===== config.mk =====
export PLATFORM = ihp-sg13g2
export DESIGN_NAME = iter_divider
export DESIGN_NICKNAME = d
export VERILOG_FILES = /design/src/rtl/iter_divider_pkg.sv /design/src/rtl/iter_divider_div_step.sv /design/src/rtl/iter_divider.sv
export SDC_FILE = /design/constraint.sdc
export NUM_CORES = 1
export LEC_CHECK = 0
export BUFFER_PORTS_ARGS = -buffer_cell sg13g2_buf_2
export CAP_MARGIN = 30
export CORE_MARGIN = 22
export CORE_UTILIZATION = 46
export DETAILED_ROUTE_END_ITERATION = 16
export GPL_TIMING_DRIVEN = 0
export PLACE_DENSITY = 0.65
export SYNTH_ARGS = -nofsm -noshare
export SYNTH_HDL_FRONTEND = slang
export SYNTH_SLANG_ARGS = --single-unit

===== constraint.sdc =====
create_clock -name clk -period 3.17 [get_ports clk]
set_clock_uncertainty 0.15 [all_clocks]
set_input_delay 0.4755 -clock clk [delete_from_list [all_inputs] [get_ports clk]]
set_output_delay 0.4755 -clock clk [all_outputs]
set_load 0.02 [all_outputs]

===== src/rtl/iter_divider_pkg.sv =====
// Shared constants for the iterative DIV/DIVU unit: state encoding,
// default operand width and the divide-by-zero quotient.
package iter_divider_pkg;

  localparam int DIV_WIDTH = 32;

  typedef enum logic [1:0] {
    DIV_IDLE = 2'b00,
    DIV_CALC = 2'b01,
    DIV_DONE = 2'b10
  } div_state_e;

  localparam logic [DIV_WIDTH-1:0] DIV0_Q = '1;

endpackage


===== src/rtl/iter_divider_div_step.sv =====
// One restoring-division iteration: shift in the next dividend bit,
// trial-subtract the divisor, keep or restore.
module div_step
  import iter_divider_pkg::*;
#(
  parameter int WIDTH = DIV_WIDTH
) (
  input  logic [WIDTH-1:0] rem_in,
  input  logic             dvd_bit,
  input  logic [WIDTH-1:0] divisor,
  output logic [WIDTH-1:0] rem_out,
  output logic             q_bit
);

  logic [WIDTH:0] shifted;
  logic [WIDTH:0] diff;

  // rem_in < divisor always holds, so WIDTH+1 bits cover the signed trial result
  assign shifted = {rem_in, dvd_bit};
  assign diff    = shifted - {1'b0, divisor};
  assign q_bit   = ~diff[WIDTH];
  assign rem_out = q_bit ? diff[WIDTH-1:0] : shifted[WIDTH-1:0];

endmodule


===== src/rtl/iter_divider.sv =====
// Multi-cycle restoring divider for DIV/DIVU; one quotient bit per cycle,
// quotient to LO (div_q) and remainder to HI (div_r).
//
// state    | meaning
// ---------+----------------------------------------------------------
// DIV_IDLE | ready for a request; div_q/div_r hold the last result
// DIV_CALC | iterating, counter selects the step (0..WIDTH-1)
// DIV_DONE | single-cycle result pulse, then back to IDLE
module iter_divider
  import iter_divider_pkg::*;
#(
  parameter int WIDTH = DIV_WIDTH,
  parameter int CNT_W = 5
) (
  input  logic             clk,
  input  logic             resetn,
  input  logic             div_valid,
  input  logic             div_signed,
  input  logic             div_cancel,
  input  logic [WIDTH-1:0] div_a,
  input  logic [WIDTH-1:0] div_b,
  output logic             div_ready,
  output logic             div_busy,
  output logic             div_done,
  output logic [WIDTH-1:0] div_q,
  output logic [WIDTH-1:0] div_r
);

  div_state_e state, state_nxt;

  logic [CNT_W-1:0] cnt;
  logic [WIDTH-1:0] rem, dvd, dvs, raw_a;
  logic             sign_q, sign_r, div0;
  logic [WIDTH-1:0] rem_nxt, uq;
  logic             q_bit;
  logic [WIDTH-1:0] a_abs, b_abs;
  logic             accept, last_step, finish;

  assign accept    = (state == DIV_IDLE) && div_valid && !div_cancel;
  assign last_step = (cnt == CNT_W'(WIDTH - 1));
  assign finish    = (state == DIV_CALC) && !div_cancel && last_step;

  assign a_abs = (div_signed && div_a[WIDTH-1]) ? -div_a : div_a;
  assign b_abs = (div_signed && div_b[WIDTH-1]) ? -div_b : div_b;

  div_step #(.WIDTH(WIDTH)) u_step (
    .rem_in  (rem),
    .dvd_bit (dvd[WIDTH-1]),
    .divisor (dvs),
    .rem_out (rem_nxt),
    .q_bit   (q_bit)
  );

  // dvd doubles as the quotient shift register: dividend bits leave at the top
  assign uq = {dvd[WIDTH-2:0], q_bit};

  always_ff @(posedge clk or negedge resetn) begin
    if (!resetn) state <= DIV_IDLE;
    else         state <= state_nxt;
  end

  always_comb begin
    state_nxt = state;
    case (state)
      DIV_IDLE: if (accept) state_nxt = DIV_CALC;
      DIV_CALC: begin
        if (div_cancel)     state_nxt = DIV_IDLE;
        else if (last_step) state_nxt = DIV_DONE;
      end
      DIV_DONE: state_nxt = DIV_IDLE;
      default:  state_nxt = DIV_IDLE;
    endcase
  end

  always_ff @(posedge clk or negedge resetn) begin
    if (!resetn) begin
      cnt    <= '0;
      rem    <= '0;
      dvd    <= '0;
      dvs    <= '0;
      raw_a  <= '0;
      sign_q <= 1'b0;
      sign_r <= 1'b0;
      div0   <= 1'b0;
      div_q  <= '0;
      div_r  <= '0;
    end else begin
      if (accept) begin
        cnt    <= '0;
        rem    <= '0;
        dvd    <= a_abs;
        dvs    <= b_abs;
        raw_a  <= div_a;
        sign_q <= div_signed & (div_a[WIDTH-1] ^ div_b[WIDTH-1]);
        sign_r <= div_signed & div_a[WIDTH-1];
        div0   <= (div_b == '0);
      end else if (state == DIV_CALC) begin
        cnt <= cnt + 1'b1;
        rem <= rem_nxt;
        dvd <= uq;
      end
      if (finish) begin
        div_q <= div0 ? WIDTH'(DIV0_Q) : (sign_q ? -uq : uq);
        div_r <= div0 ? raw_a : (sign_r ? -rem_nxt : rem_nxt);
      end
    end
  end

  assign div_ready = (state == DIV_IDLE);
  assign div_busy  = (state != DIV_IDLE);
  // a flush landing in the DONE cycle must not let the result retire
  assign div_done  = (state == DIV_DONE) && !div_cancel;

endmodule


After elaboration in Yosys (flattened, before gate mapping)
Index checks and enable logic that the tools add are counted.
W data, S select, Z words.
{"block": "totals", "register_bits": 202, "in_bits": 69, "out_inout_bits": 67, "wordCells": 56}
{"block": "classes", "addsub": 6, "n_eq_ne": 5, "muxes": 17, "bitwise_logic": 4, "n_reduce_logical": 13}
{"op": "$mux W32", "count": 11}
{"op": "$neg A32 Y32", "count": 4}
{"op": "$sub A33 B32 Y33", "count": 1}
{"op": "$logic_not A32 Y1", "count": 1}
{"op": "$mux W5", "count": 2}
{"op": "$logic_and A1 B1 Y1", "count": 7}
{"op": "$mux W2", "count": 3}
{"op": "$add A5 B1 Y5 const B", "count": 1}
{"op": "$eq A5 B5 Y1 const B", "count": 1}
{"op": "$pmux W2 S2", "count": 1}
{"op": "$reduce_bool A2 Y1", "count": 2}
{"op": "$ne A3 B3 Y1 const B", "count": 1}
{"op": "$and A1 B1 Y1", "count": 2}
{"op": "$eq A2 B1 Y1 const B", "count": 1}
{"op": "$eq A2 B2 Y1 const B", "count": 1}
{"op": "$logic_not A2 Y1", "count": 1}
{"op": "$ne A2 B1 Y1 const B", "count": 1}
{"op": "$reduce_and A2 Y1", "count": 1}
{"op": "$logic_not A1 Y1", "count": 1}
{"op": "$not A1 Y1", "count": 1}
{"op": "$xor A1 B1 Y1", "count": 1}

Depth between registers and ports, before layout
Gate-level depths: netlist of run 1.
{"block": "depth", "ltp_word": 5, "depth_mapped": 25, "mapped_depth_nobuf": 16}

Hierarchy
A second synthesis of run 1 with hierarchy kept.
{"block": "hier_totals", "hier_cells": 2094, "hier_area_um2": 28582.5}
{"module": "iter_divider", "instances": 1, "cells_per_inst": 1245, "area_each_um2": 20066.3, "seq_area_each_um2": 9895.7}
{"module": "div_step", "instances": 1, "cells_per_inst": 849, "area_each_um2": 8516.2, "seq_area_each_um2": 0.0}

Least setup slack after synthesis of run 1
No wires, ideal clock.
{"block": "synth_timing", "kind": "register to register", "from": "reg dvd[31]", "to": "reg div_r[29]", "setup_ns": 0.128, "t_arrival_ns": 2.792, "required_ns": 2.892, "setup_slack_ns": 0.100, "stages_incl_launch_ff": 24, "path_buffers": 7, "synth_period_minus_slack_ns": 3.070, "cell_sequence": "dfrbpq_1 > buf_16 > nand2b_2 > a221oi_1 > buf_2 > or4_2 > a21o_1 > and3_2 > a221oi_1 > buf_1 > buf_8 > nand2_2 > buf_8 > o21ai_1 > xor2_1 > nand3_1 > nor4_2 > and3_1 > buf_8 > nand4_1 > buf_4 > o21ai_1 > xnor2_1 > a21oi_2"}
{"block": "synth_between", "elab_chain_cells": 5}
{"item": "start: declaration", "line": "iter_divider.sv:32", "text": "logic [WIDTH-1:0] rem, dvd, dvs, raw_a;"}
{"item": "start signal: assignment", "line": "iter_divider.sv:91", "text": "dvd <= a_abs;"}
{"item": "start signal: assignment", "line": "iter_divider.sv:100", "text": "dvd <= uq;"}
{"item": "$sub A33 B32 Y33", "line": "iter_divider_div_step.sv:20", "text": "assign diff = shifted - {1'b0, divisor};"}
{"item": "$mux W32 *", "line": "iter_divider_div_step.sv:22", "text": "assign rem_out = q_bit ? diff[WIDTH-1:0] : shifted[WIDTH-1:0];"}
{"item": "$neg A32 Y32", "line": "iter_divider.sv:104", "text": "div_r <= div0 ? raw_a : (sign_r ? -rem_nxt : rem_nxt);"}
{"item": "$mux W32 * (2 in a row)", "line": "iter_divider.sv:104"}
{"item": "end signal: assignment", "line": "iter_divider.sv:104"}
{"item": "end: declaration", "line": "iter_divider.sv:26", "text": "output logic [WIDTH-1:0] div_r"}
Every way passes the cells marked *; elsewhere a longest branch is shown, timed or not.
A chain may end at the register's enable or synchronous reset.

Worst setup path in the final report of run 1
{"block": "layout_timing", "from": "reg rem[0]", "to": "reg div_r[3]"}
{"block": "layout_between", "elab_chain_cells": 5}
{"item": "start: declaration", "line": "iter_divider.sv:32"}
{"item": "start signal: assignment", "line": "iter_divider.sv:99", "text": "rem <= rem_nxt;"}
{"item": "$sub A33 B32 Y33", "line": "iter_divider_div_step.sv:20"}
{"item": "$mux W32 *", "line": "iter_divider_div_step.sv:22"}
{"item": "$neg A32 Y32", "line": "iter_divider.sv:104"}
{"item": "$mux W32 * (2 in a row)", "line": "iter_divider.sv:104"}
Marked as above.

==> run_results.csv, run 1 <==
group,metric,value,unit
power_and_ir_drop,p_total,12.9,mW
clock_network,numCtsBuffers,31,
setup_path,endpoint,"div_r[3]$_DFFE_PN0P_",
drt,wl,68700,um
clock_network,h-tree-depth,2,
yosys,synthDistinctLibCells,43,
timing,finalCriticalPeriod,3.67,ns
setup_path,required,3.19,ns
clock_network,clk_pin_slew_worst_paths,0.03,ns
drt,routed-via-count,14000,
layout,n_antenna_cell,0,
floorplan,num_io_pins,136,
place,dp_slack,-1.22,ns
global_routing,grt_max_degree,9,
outcome,failed_checks,"setup timing",
layout,register_area,0.00990,mm^2
floorplan,fp.dieH,281,um
place,hpwl,52900,um
global_routing,grt_pass1_vias,13200,
yosys,synth_warnings,1,
clock_network,clock_latency,0.32,ns
yosys,synth_compound_area_share,14.4,%
layout,final_common_cell,"buf_1",
timing,postLayoutSetupSlackWorst,-0.504,ns
worst_hold_path,hp-class,"reg -> reg",
yosys,synth-seq-area-share,38.4,%
layout,syn2layout_area_growth,19.6,%
setup_path,path_max_fanout,6,
floorplan,n_tap_cell,0,
floorplan,dieArea,0.0788,mm^2
clock_network,cts_max_path_buffers,3,
yosys,synthSimpleGateAreaFrac,21.2,%
timing,max_freq,272,MHz
clock_network,cts.sinks,202,
yosys,synth_top_flop_cell,"dfrbpq_1",
setup_path,startpoint_type,"flip-flop",
setup_path,r2r_setup_slack,-0.50,ns
setup_path,r2r-end,"div_r[3]$_DFFE_PN0P_",
run,drv_cap,0,
floorplan,start_util,46.6,%
power_and_ir_drop,ir_drop,17.3,mV
yosys,synth_xor_area_share,10.5,%
setup_path,startpoint,"rem[0]$_DFFE_PN0P_",
global_routing,grt_pass1_wl,97900,um
layout,n_fill_cell,3133,
setup_path,worst-setup-path-type,"reg -> reg",
yosys,syn-num-nets,1829,
layout,final_cell_mix,"375 x buf_1, 221 x o21ai_1, 198 x dfrbpq_1",
drt,vias_per_cell,6.42,
power_and_ir_drop,leakage,1720,nW
drt,drt_first_pass_iters,5,
global_routing,grt_overflow,0,
timing,setup_viol,38,
setup_path,crit_path_end_kind,"flip-flop",
layout,fin_area,0.0308,mm^2
timing,maxSlewHeadroom,83.2,%
floorplan,coreArea,0.0553,mm^2
layout,drive_gt1_share,16.1,%
yosys,netlist_instances,1760,
timing,fin_setup_tns,-11.27,ns
floorplan,num_rows,62,
outcome,outcome,"finished with violations",
layout,multi_input_comb_area,0.0133,mm^2
global_routing,antenna_found_initial,0,
timing,finalHoldViolations,0,
setup_path,arrival,3.70,ns
drt,wl_per_cell,31.4,um
drt,ant_nets,0,
setup_path,worst_path_largest_cell_delay,0.22,ns
power_and_ir_drop,power_density,420,mW/mm^2
clock_network,ctsHoldBuffers,0,
place,io_buffers,118,
timing,maxSlewViolCount,0,
timing,rsz0062_at_grt,"true",
timing,worst_slew_pin_slew,0.421,ns
yosys,synthMuxAreaShare,4.58,%
setup_path,worst_path_max_delay_cell,"dfrbpq_2",
clock_network,cts_tree,"built",
place,place_area,0.0276,mm^2
drt,drc,0,
yosys,ys_ff_latch,202,
setup_path,reg2reg_depth,41,
floorplan,die_w,281,um
setup_path,cpMostUsedCell,"buf_1",
drt,dr.first_iter.drc_count,930,
yosys,synth_comb_area_leader,"simple AND/OR/NAND/NOR gates",
timing,post-route-period-util,116,%
layout,nNetsFinal,2255,
place,routabilityCongestion,0.496,
clock_network,clock_tree.root_cell,"buf_8",
yosys,syn_area,0.0258,mm^2
setup_path,worstReg2RegStart,"rem[0]$_DFFE_PN0P_",
timing,drv_fanout,0,
yosys,syn_area_per_cell,14.6,um^2
global_routing,grt_util_all_layers,10.9,%
==> where the power goes <==
| part | switching (mW) | total, mW | internal [mW] |
|---|---|---|---|
| combinational | 3.58 | 6.47 | 2.88 |
| clock | 0.794 | 2.23 | 1.44 |
| sequential | 0.167 | 4.25 | 4.08 |
| total | 4.54 | 12.9 | 8.40 |
==> layout make-up <==
| type | instances | area share (%) |
|---|---|---|
| clock buffers | 34 | 4.65 |
| inverters | 97 | 1.75 |
| plain buffers | 208 | 6.90 |
| repair buffers | 405 | 11.4 |
| multi-input cells | 1241 | 43.1 |
| flip-flops and latches | 202 | 32.1 |
==> per-stage QoR <==
stage | hold slack [ns] | instances | utilization, %
3_5_place_dp | 0.126 | 1990 | 50.0
2_1_floorplan | 0.113 | 1760 | -
6_report | 0.132 | 2187 | 55.7
4_1_cts | 0.134 | 2083 | 53.9
5_1_grt | 0.145 | 2187 | 55.7
3_3_place_gp | 0.124 | 1878 | 48.5
==> cell usage after synthesis, types with 21 or more instances <==
master    instances  share of area (%)
o21ai_1         221                7.8
dfrbpq_1        202                 38
nand2_1         175                4.9
buf_1           130                3.7
nor2_1          109                3.1
xnor2_1         109                6.1
inv_1            95                2.0
xor2_1           78                4.4
a21oi_1          70                2.5
mux2_1           65                4.6
nand3_1          62                2.2
nand2b_1         54                1.9
a22oi_1          48                2.0
buf_2            40                1.4
buf_4            31                1.7
nor2b_1          31                1.1
nor3_1           25               0.88
and2_1           24               0.85
or2_1            21               0.74
==> critical path, delay by kind of cell (launching register included) <==
| family | cells | cell delay, ns |
|---|---|---|
| xor+xnor | 3 | 0.34 |
| compound gates | 4 | 0.33 |
| buf+inv | 30 | 2.20 |
| simple gates | 4 | 0.29 |
| flops | 1 | 0.22 |
==> logic make-up (layout without fill, tap and decap cells) <==
logic type      Yosys count  after routing
buf+inv                 317            744
mux                      65             65
compound gates          379            379
flops                   202            202
xor+xnor                187            187
simple gates            610            610
==> repair_timing <==
action / 4_1_cts / 5_1_grt
setup buffers: 96 / 167
pin swaps: 57 / 69
resized for setup: 55 / 58
endpoints found under the setup margin: 52 / 49
==> sequential cells by signal, indices dropped and copies added (netlist names), 2 cells and up <==
signal	cells
rem	32
dvd	32
div_q	32
state	2
cnt	5
raw_a	32
dvs	32
div_r	32
==> routing by layer <==
metal,up-vias,global-route usage (%),wire length (um)
Metal5,-,0,77
Metal1,6856,-,-
Metal4,12,0.680,4790
Metal3,581,17.6,30500
Metal2,6592,26.2,33400
==> worst min path at each step <==
stage	from	to	slack (ns)	depth (start not counted)
global route	div_r[17]$_DFFE_PN0P_	div_r[17]$_DFFE_PN0P_	0.15	2
CTS	div_r[17]$_DFFE_PN0P_	div_r[17]$_DFFE_PN0P_	0.13	2
finish	div_r[2]$_DFFE_PN0P_	div_r[2]$_DFFE_PN0P_	0.13	2
floorplan	raw_a[17]$_DFFE_PN0P_	raw_a[17]$_DFFE_PN0P_	0.11	2
detailed placement	div_r[17]$_DFFE_PN0P_	div_r[17]$_DFFE_PN0P_	0.13	2
global placement	div_r[2]$_DFFE_PN0P_	div_r[2]$_DFFE_PN0P_	0.12	2
Note: power is estimated with default switching activity, not from simulation.
==> run 2: changes to the inputs <==
- CORE_MARGIN: 22 -> 20
==> run_results.csv, run 2 (same netlist as run 1, synthesis figures left out) <==
group,metric,value,unit
outcome,outcome,"finished with violations",
outcome,failed_checks,"setup timing",
drt,routed-via-count,13500,
power_and_ir_drop,p_seq_share,33.4,%
clock_network,cts.sinks,202,
layout,fin_area,0.0306,mm^2
setup_path,path_delay_family,"simple AND/OR/NAND/NOR gates",
power_and_ir_drop,p_int,8.35,mW
timing,worst_slew_pin_slew,0.461,ns
place,dp_slack,-0.908,ns
place,dp.cells,1988,
setup_path,crit_path_end_kind,"flip-flop",
floorplan,dieArea,0.0765,mm^2
setup_path,arrival,3.57,ns
layout,final_cell_mix,"327 x buf_1, 221 x o21ai_1, 199 x dfrbpq_1",
layout,syn2layout_area_growth,18.8,%
timing,setup_viol,28,
place,hpwl,53300,um
drt,wl_per_cell,31.5,um
setup_path,crit_chain,"nand2b_1 > buf_1 > a221oi_1 > buf_2 > or4_2 > a21o_1 > nand3_1 > buf_4 > a221oi_1 > buf_4 > buf_16 > buf_16 > buf_1 > a21oi_2 > xnor2_1 > nor4_2 > nand2b_2 > nor4_2 > and3_2 > nand4_1 > buf_4 > o21ai_1 > xnor2_1 > a21oi_2",
worst_hold_path,min_delay_path_depth,2,
setup_path,cp_num_buf_inv,8,
setup_path,startpoint_type,"flip-flop",
setup_path,worst_path_largest_cell_delay,0.25,ns
setup_path,required,3.20,ns
global_routing,grt_pass1_wl,99400,um
place,routabilityCongestion,0.516,
power_and_ir_drop,p_comb_share,48.9,%
timing,fin_setup_tns,-4.67,ns
layout,fin_cells,2143,
global_routing,grt_max_degree,9,
drt,dr.first_iter.drc_count,738,
setup_path,cpMostUsedCell,"buf_4",
setup_path,reg2reg_depth,24,
drt,drc,0,
setup_path,r2r_setup_slack,-0.38,ns
floorplan,n_tap_cell,0,
drt,drt_first_pass_iters,4,
clock_network,h-tree-depth,2,
timing,maxSlewViolCount,0,
clock_network,clock_tree.root_cell,"buf_8",
layout,nNetsFinal,2211,
clock_network,clock_latency,0.31,ns
timing,finalHoldViolations,0,
drt,wl,67500,um
setup_path,worst_path_max_delay_cell,"nor4_2",
setup_path,worstReg2RegStart,"dvs[1]$_DFFE_PN0P_",
setup_path,worst-setup-path-type,"reg -> reg",
layout,drive_gt1_share,16.5,%
power_and_ir_drop,ir_drop,11.2,mV
place,place_area,0.0276,mm^2
clock_network,clk_pin_slew_worst_paths,0.03,ns
floorplan,num_rows,61,
setup_path,path_max_fanout,6,
timing,drv_fanout,0,
clock_network,cts_tree,"built",
global_routing,grt_util_all_layers,11.3,%
drt,vias_per_cell,6.30,
global_routing,grt_overflow,0,
place,io_buffers,118,
floorplan,die_w,277,um
worst_hold_path,hp-class,"reg -> reg",
clock_network,ctsHoldBuffers,0,
timing,hold_slack,0.132,ns
power_and_ir_drop,power_density,414,mW/mm^2
global_routing,antenna_found_initial,0,
power_and_ir_drop,p_total,12.7,mW
power_and_ir_drop,power.switching,4.33,mW
layout,finalCoreUtilization,56.2,%
clock_network,cts_max_path_buffers,3,
floorplan,coreArea,0.0545,mm^2
floorplan,start_util,47.3,%
timing,postLayoutSetupSlackWorst,-0.377,ns
power_and_ir_drop,switching_share,34.1,%
timing,post-route-period-util,112,%
layout,n_antenna_cell,0,
drt,ant_nets,0,
timing,finalCriticalPeriod,3.55,ns
worst_hold_path,hold_path.startpoint,"div_r[11]$_DFFE_PN0P_",
timing,rsz0062_at_grt,"true",
power_and_ir_drop,leakage,1680,nW
timing,maxSlewHeadroom,81.6,%
run,drv_cap,0,
floorplan,num_io_pins,136,
setup_path,r2r-end,"div_r[29]$_DFFE_PN0P_",
worst_hold_path,holdPathEnd,"div_r[11]$_DFFE_PN0P_",
global_routing,grt_pass1_vias,13200,
layout,final_common_cell,"buf_1",
timing,max_freq,282,MHz
power_and_ir_drop,pwr-share-clk,17.7,%
clock_network,numCtsBuffers,31,
floorplan,fp.dieH,277,um
run 2: cell types whose count changed in the layout (fill, tap and decap cells not counted), moves of 3 or more:
| cell | previous run | this run |
|---|---|---|
| buf_1 | 375 | 327 |
| nand2_1 | 170 | 166 |
| buf_8 | 22 | 27 |
| buf_2 | 178 | 173 |
| nand2_2 | 6 | 10 |
| buf_4 | 33 | 36 |
run 2: power groups by stage:
| stage | sequential (mW) | clock [mW] | combinational [mW] |
|---|---|---|---|
| after CTS | 4.23 | 2.23 | 5.76 |
| after detailed placement | 4.25 | 0 | 5.17 |
| after global routing | 4.27 | 2.33 | 6.73 |
| after floorplan | 4.23 | 0 | 3.84 |
| after global placement | 4.27 | 0 | 4.98 |
| final | 4.24 | 2.24 | 6.20 |
run 2: per-layer routing:
metal / wire length, um / vias to the layer above / global-route usage [%]
Metal5: 63 / - / 0
Metal4: 2750 / 5 / 0.129
Metal3: 31700 / 423 / 19.2
Metal2: 33000 / 6324 / 26.4
Metal1: - / 6759 / -
run 2: layout make-up:
cell class / instances / area, um^2
clock buffers: 34 / 1430
fillers: 3042 / 23900
inverters: 97 / 535
flip-flops and latches: 202 / 9900
repair buffers: 361 / 3280
multi-input cells: 1241 / 13300
plain buffers: 208 / 2170
run 2: worst register-to-register path: stages (launching register included):
cell	delay, ns
dfrbpq_2	0.23
nand2b_1	0.09
buf_1	0.08
a221oi_1	0.15
buf_2	0.13
or4_2	0.11
a21o_1	0.13
nand3_1	0.09
buf_4	0.11
a221oi_1	0.15
buf_4	0.15
buf_16	0.08
buf_16	0.07
buf_1	0.07
a21oi_2	0.07
xnor2_1	0.13
nor4_2	0.22
nand2b_2	0.15
nor4_2	0.25
and3_2	0.22
nand4_1	0.10
buf_4	0.13
o21ai_1	0.13
xnor2_1	0.14
a21oi_2	0.08
run 2: repair_timing:
| action | CTS | global route |
|---|---|---|
| setup buffers | 107 | 52 |
| setup endpoints to repair | 44 | 48 |
| pin swaps | 63 | 71 |
| hold endpoints to repair | 0 | 0 |
| gates resized for setup | 52 | 60 |
run 2: how the worst max path moves through the flow:
stage,end,depth (start not counted),slack (ns),from
final,div_r[29]$_DFFE_PN0P_,24,-0.38,dvs[1]$_DFFE_PN0P_
after detailed placement,div_r[29]$_DFFE_PN0P_,25,-0.91,dvd[31]$_DFFE_PN0P_
after CTS,div_r[29]$_DFFE_PN0P_,26,-0.17,dvs[4]$_DFFE_PN0P_
after floorplan,div_r[29]$_DFFE_PN0P_,23,0.10,dvd[31]$_DFFE_PN0P_
after global placement,div0$_DFFE_PN0P_,19,-0.47,div_b[1]
after global routing,div_r[29]$_DFFE_PN0P_,26,-0.52,dvs[1]$_DFFE_PN0P_
==> run 3: changes to the inputs <==
- MAX_ROUTING_LAYER: unset -> Metal4
- clock period: 3.17 -> 3 ns (I/O delays scaled with it)
==> run_results.csv, run 3 (same netlist as run 1, synthesis figures left out) <==
group,metric,value,unit
outcome,failed_checks,"setup timing",
floorplan,dieArea,0.0765,mm^2
layout,syn2layout_area_growth,22.0,%
setup_path,startpoint_type,"flip-flop",
drt,routed-via-count,13900,
power_and_ir_drop,power_density,437,mW/mm^2
setup_path,path_delay_family,"buffers and inverters",
setup_path,worst_path_max_delay_cell,"or4_2",
global_routing,antenna_found_initial,0,
setup_path,worst-setup-path-type,"reg -> reg",
layout,drive_gt1_share,16.2,%
drt,routed-wl-metal4,3060,um
setup_path,required,3.03,ns
clock_network,cts_tree,"built",
drt,drc,0,
floorplan,n_tap_cell,0,
global_routing,grt_max_degree,9,
setup_path,cp_num_buf_inv,23,
timing,setup_viol,41,
worst_hold_path,hp-class,"reg -> reg",
global_routing,grt_util_all_layers,15.7,%
setup_path,path_max_fanout,6,
timing,maxSlewViolCount,0,
timing,drv_fanout,0,
timing,max_freq,286,MHz
timing,fin_setup_tns,-13.82,ns
setup_path,cpMostUsedCell,"buf_1",
drt,dr.first_iter.drc_count,864,
timing,finalCriticalPeriod,3.50,ns
drt,wl,69200,um
drt,ant_nets,0,
clock_network,clk_pin_slew_worst_paths,0.03,ns
power_and_ir_drop,leakage,1650,nW
clock_network,h-tree-depth,2,
layout,final_cell_mix,"410 x buf_1, 221 x o21ai_1, 200 x dfrbpq_1",
layout,finalCoreUtilization,57.7,%
clock_network,numCtsBuffers,31,
timing,post-route-period-util,117,%
run,drv_cap,0,
layout,n_antenna_cell,0,
power_and_ir_drop,power.switching,4.71,mW
place,io_buffers,118,
floorplan,die_w,277,um
setup_path,worst_path_largest_cell_delay,0.25,ns
layout,final_common_cell,"buf_1",
timing,worst_slew_pin_slew,0.404,ns
drt,drt_first_pass_iters,5,
timing,finalHoldViolations,0,
layout,nNetsFinal,2302,
power_and_ir_drop,ir_drop,15.1,mV
outcome,outcome,"finished with violations",
power_and_ir_drop,p_comb_share,50.2,%
floorplan,num_io_pins,136,
timing,rsz0062_at_grt,"true",
power_and_ir_drop,switching_share,34.2,%
place,place_area,0.0277,mm^2
global_routing,grt_overflow,0,
power_and_ir_drop,p_seq_share,32.6,%
drt,wl_metal2,33300,um
setup_path,arrival,3.53,ns
clock_network,cts_max_path_buffers,3,
place,routabilityCongestion,0.638,
clock_network,ctsHoldBuffers,0,
floorplan,start_util,47.3,%
drt,wl_per_cell,31.0,um
clock_network,clock_tree.root_cell,"buf_8",
layout,fin_area,0.0314,mm^2
global_routing,grt_pass1_vias,13700,
setup_path,crit_path_end_kind,"flip-flop",
power_and_ir_drop,pwr-share-clk,17.2,%
clock_network,clock_latency,0.31,ns
floorplan,coreArea,0.0545,mm^2
floorplan,fp.dieH,277,um
floorplan,num_rows,61,
timing,postLayoutSetupSlackWorst,-0.500,ns
clock_network,cts.sinks,202,
power_and_ir_drop,p_int,9.05,mW
timing,maxSlewHeadroom,83.9,%
drt,vias_per_cell,6.23,
drt,wl_metal3,32900,um
place,hpwl,52800,um
global_routing,grt_pass1_wl,100000,um
## run 3: area by class of cell
| class | count | area, um^2 |
|---|---|---|
| Timing Repair Buffer | 455 | 4010 |
| Multi-Input combinational cell | 1241 | 13300 |
| Buffer | 205 | 2280 |
| Inverter | 97 | 535 |
| Fill cell | 2976 | 23000 |
| Clock buffer | 34 | 1430 |
| Sequential cell | 202 | 9900 |
## run 3: worst reg2reg max path: cells and delay by family (launching register included)
kind            cells  stage delay [ns]
flops               1             0.18
xor+xnor            2             0.26
buf+inv            23             1.71
simple gates        5             0.55
compound gates      5             0.53
## run 3: worst paths after layout
check / from / end / slack (ns) / cells after the start
worst max-delay path: dvs[4]$_DFFE_PN0P_ / div_r[5]$_DFFE_PN0P_ / -0.50 / 35
worst min-delay path: div_r[4]$_DFFE_PN0P_ / div_r[4]$_DFFE_PN0P_ / 0.13 / 2
worst max register to register: dvs[4]$_DFFE_PN0P_ / div_r[5]$_DFFE_PN0P_ / -0.50 / 35
worst min register to register: div_r[4]$_DFFE_PN0P_ / div_r[4]$_DFFE_PN0P_ / 0.13 / 2
max in group asynchronous: resetn / dvd[26]$_DFFE_PN0P_ / 1.24 / 6
min in group asynchronous: resetn / rem[9]$_DFFE_PN0P_ / 0.64 / 3
## run 3: power by group through the flow
stage	clock network [mW]	registers, mW	logic (mW)
floorplan	0	4.47	4.06
finish	2.36	4.48	6.91
global route	2.46	4.51	7.44
global placement	0	4.52	5.27
detailed placement	0	4.50	5.45
CTS	2.36	4.48	6.13
## run 3: repair_timing
item                       in CTS  in global routing
setup buffers                 160                101
setup endpoints to repair      68                 70
resized for setup              58                 73
pin swaps                      66                 84
## run 3: layer usage
layer / track usage (%) / vias up / part of all wire (%)
Metal5: - / - / 0
Metal4: 0.375 / 0 / 4.4
Metal3: 19.7 / 450 / 48
Metal2: 26.0 / 6515 / 48
Metal1: - / 6944 / -
## run 3: stage by stage
step / power (mW) / instances / worst slack [ns] / hold WS (ns)
floorplan: 8.53 / 1760 / 0.00664 / 0.113
global placement: 9.78 / 1878 / -0.583 / 0.126
detailed placement: 9.95 / 1988 / -1.11 / 0.129
CTS: 13.0 / 2170 / -0.380 / 0.136
global route: 14.4 / 2234 / -0.640 / 0.150
finish: 13.8 / 2234 / -0.500 / 0.133
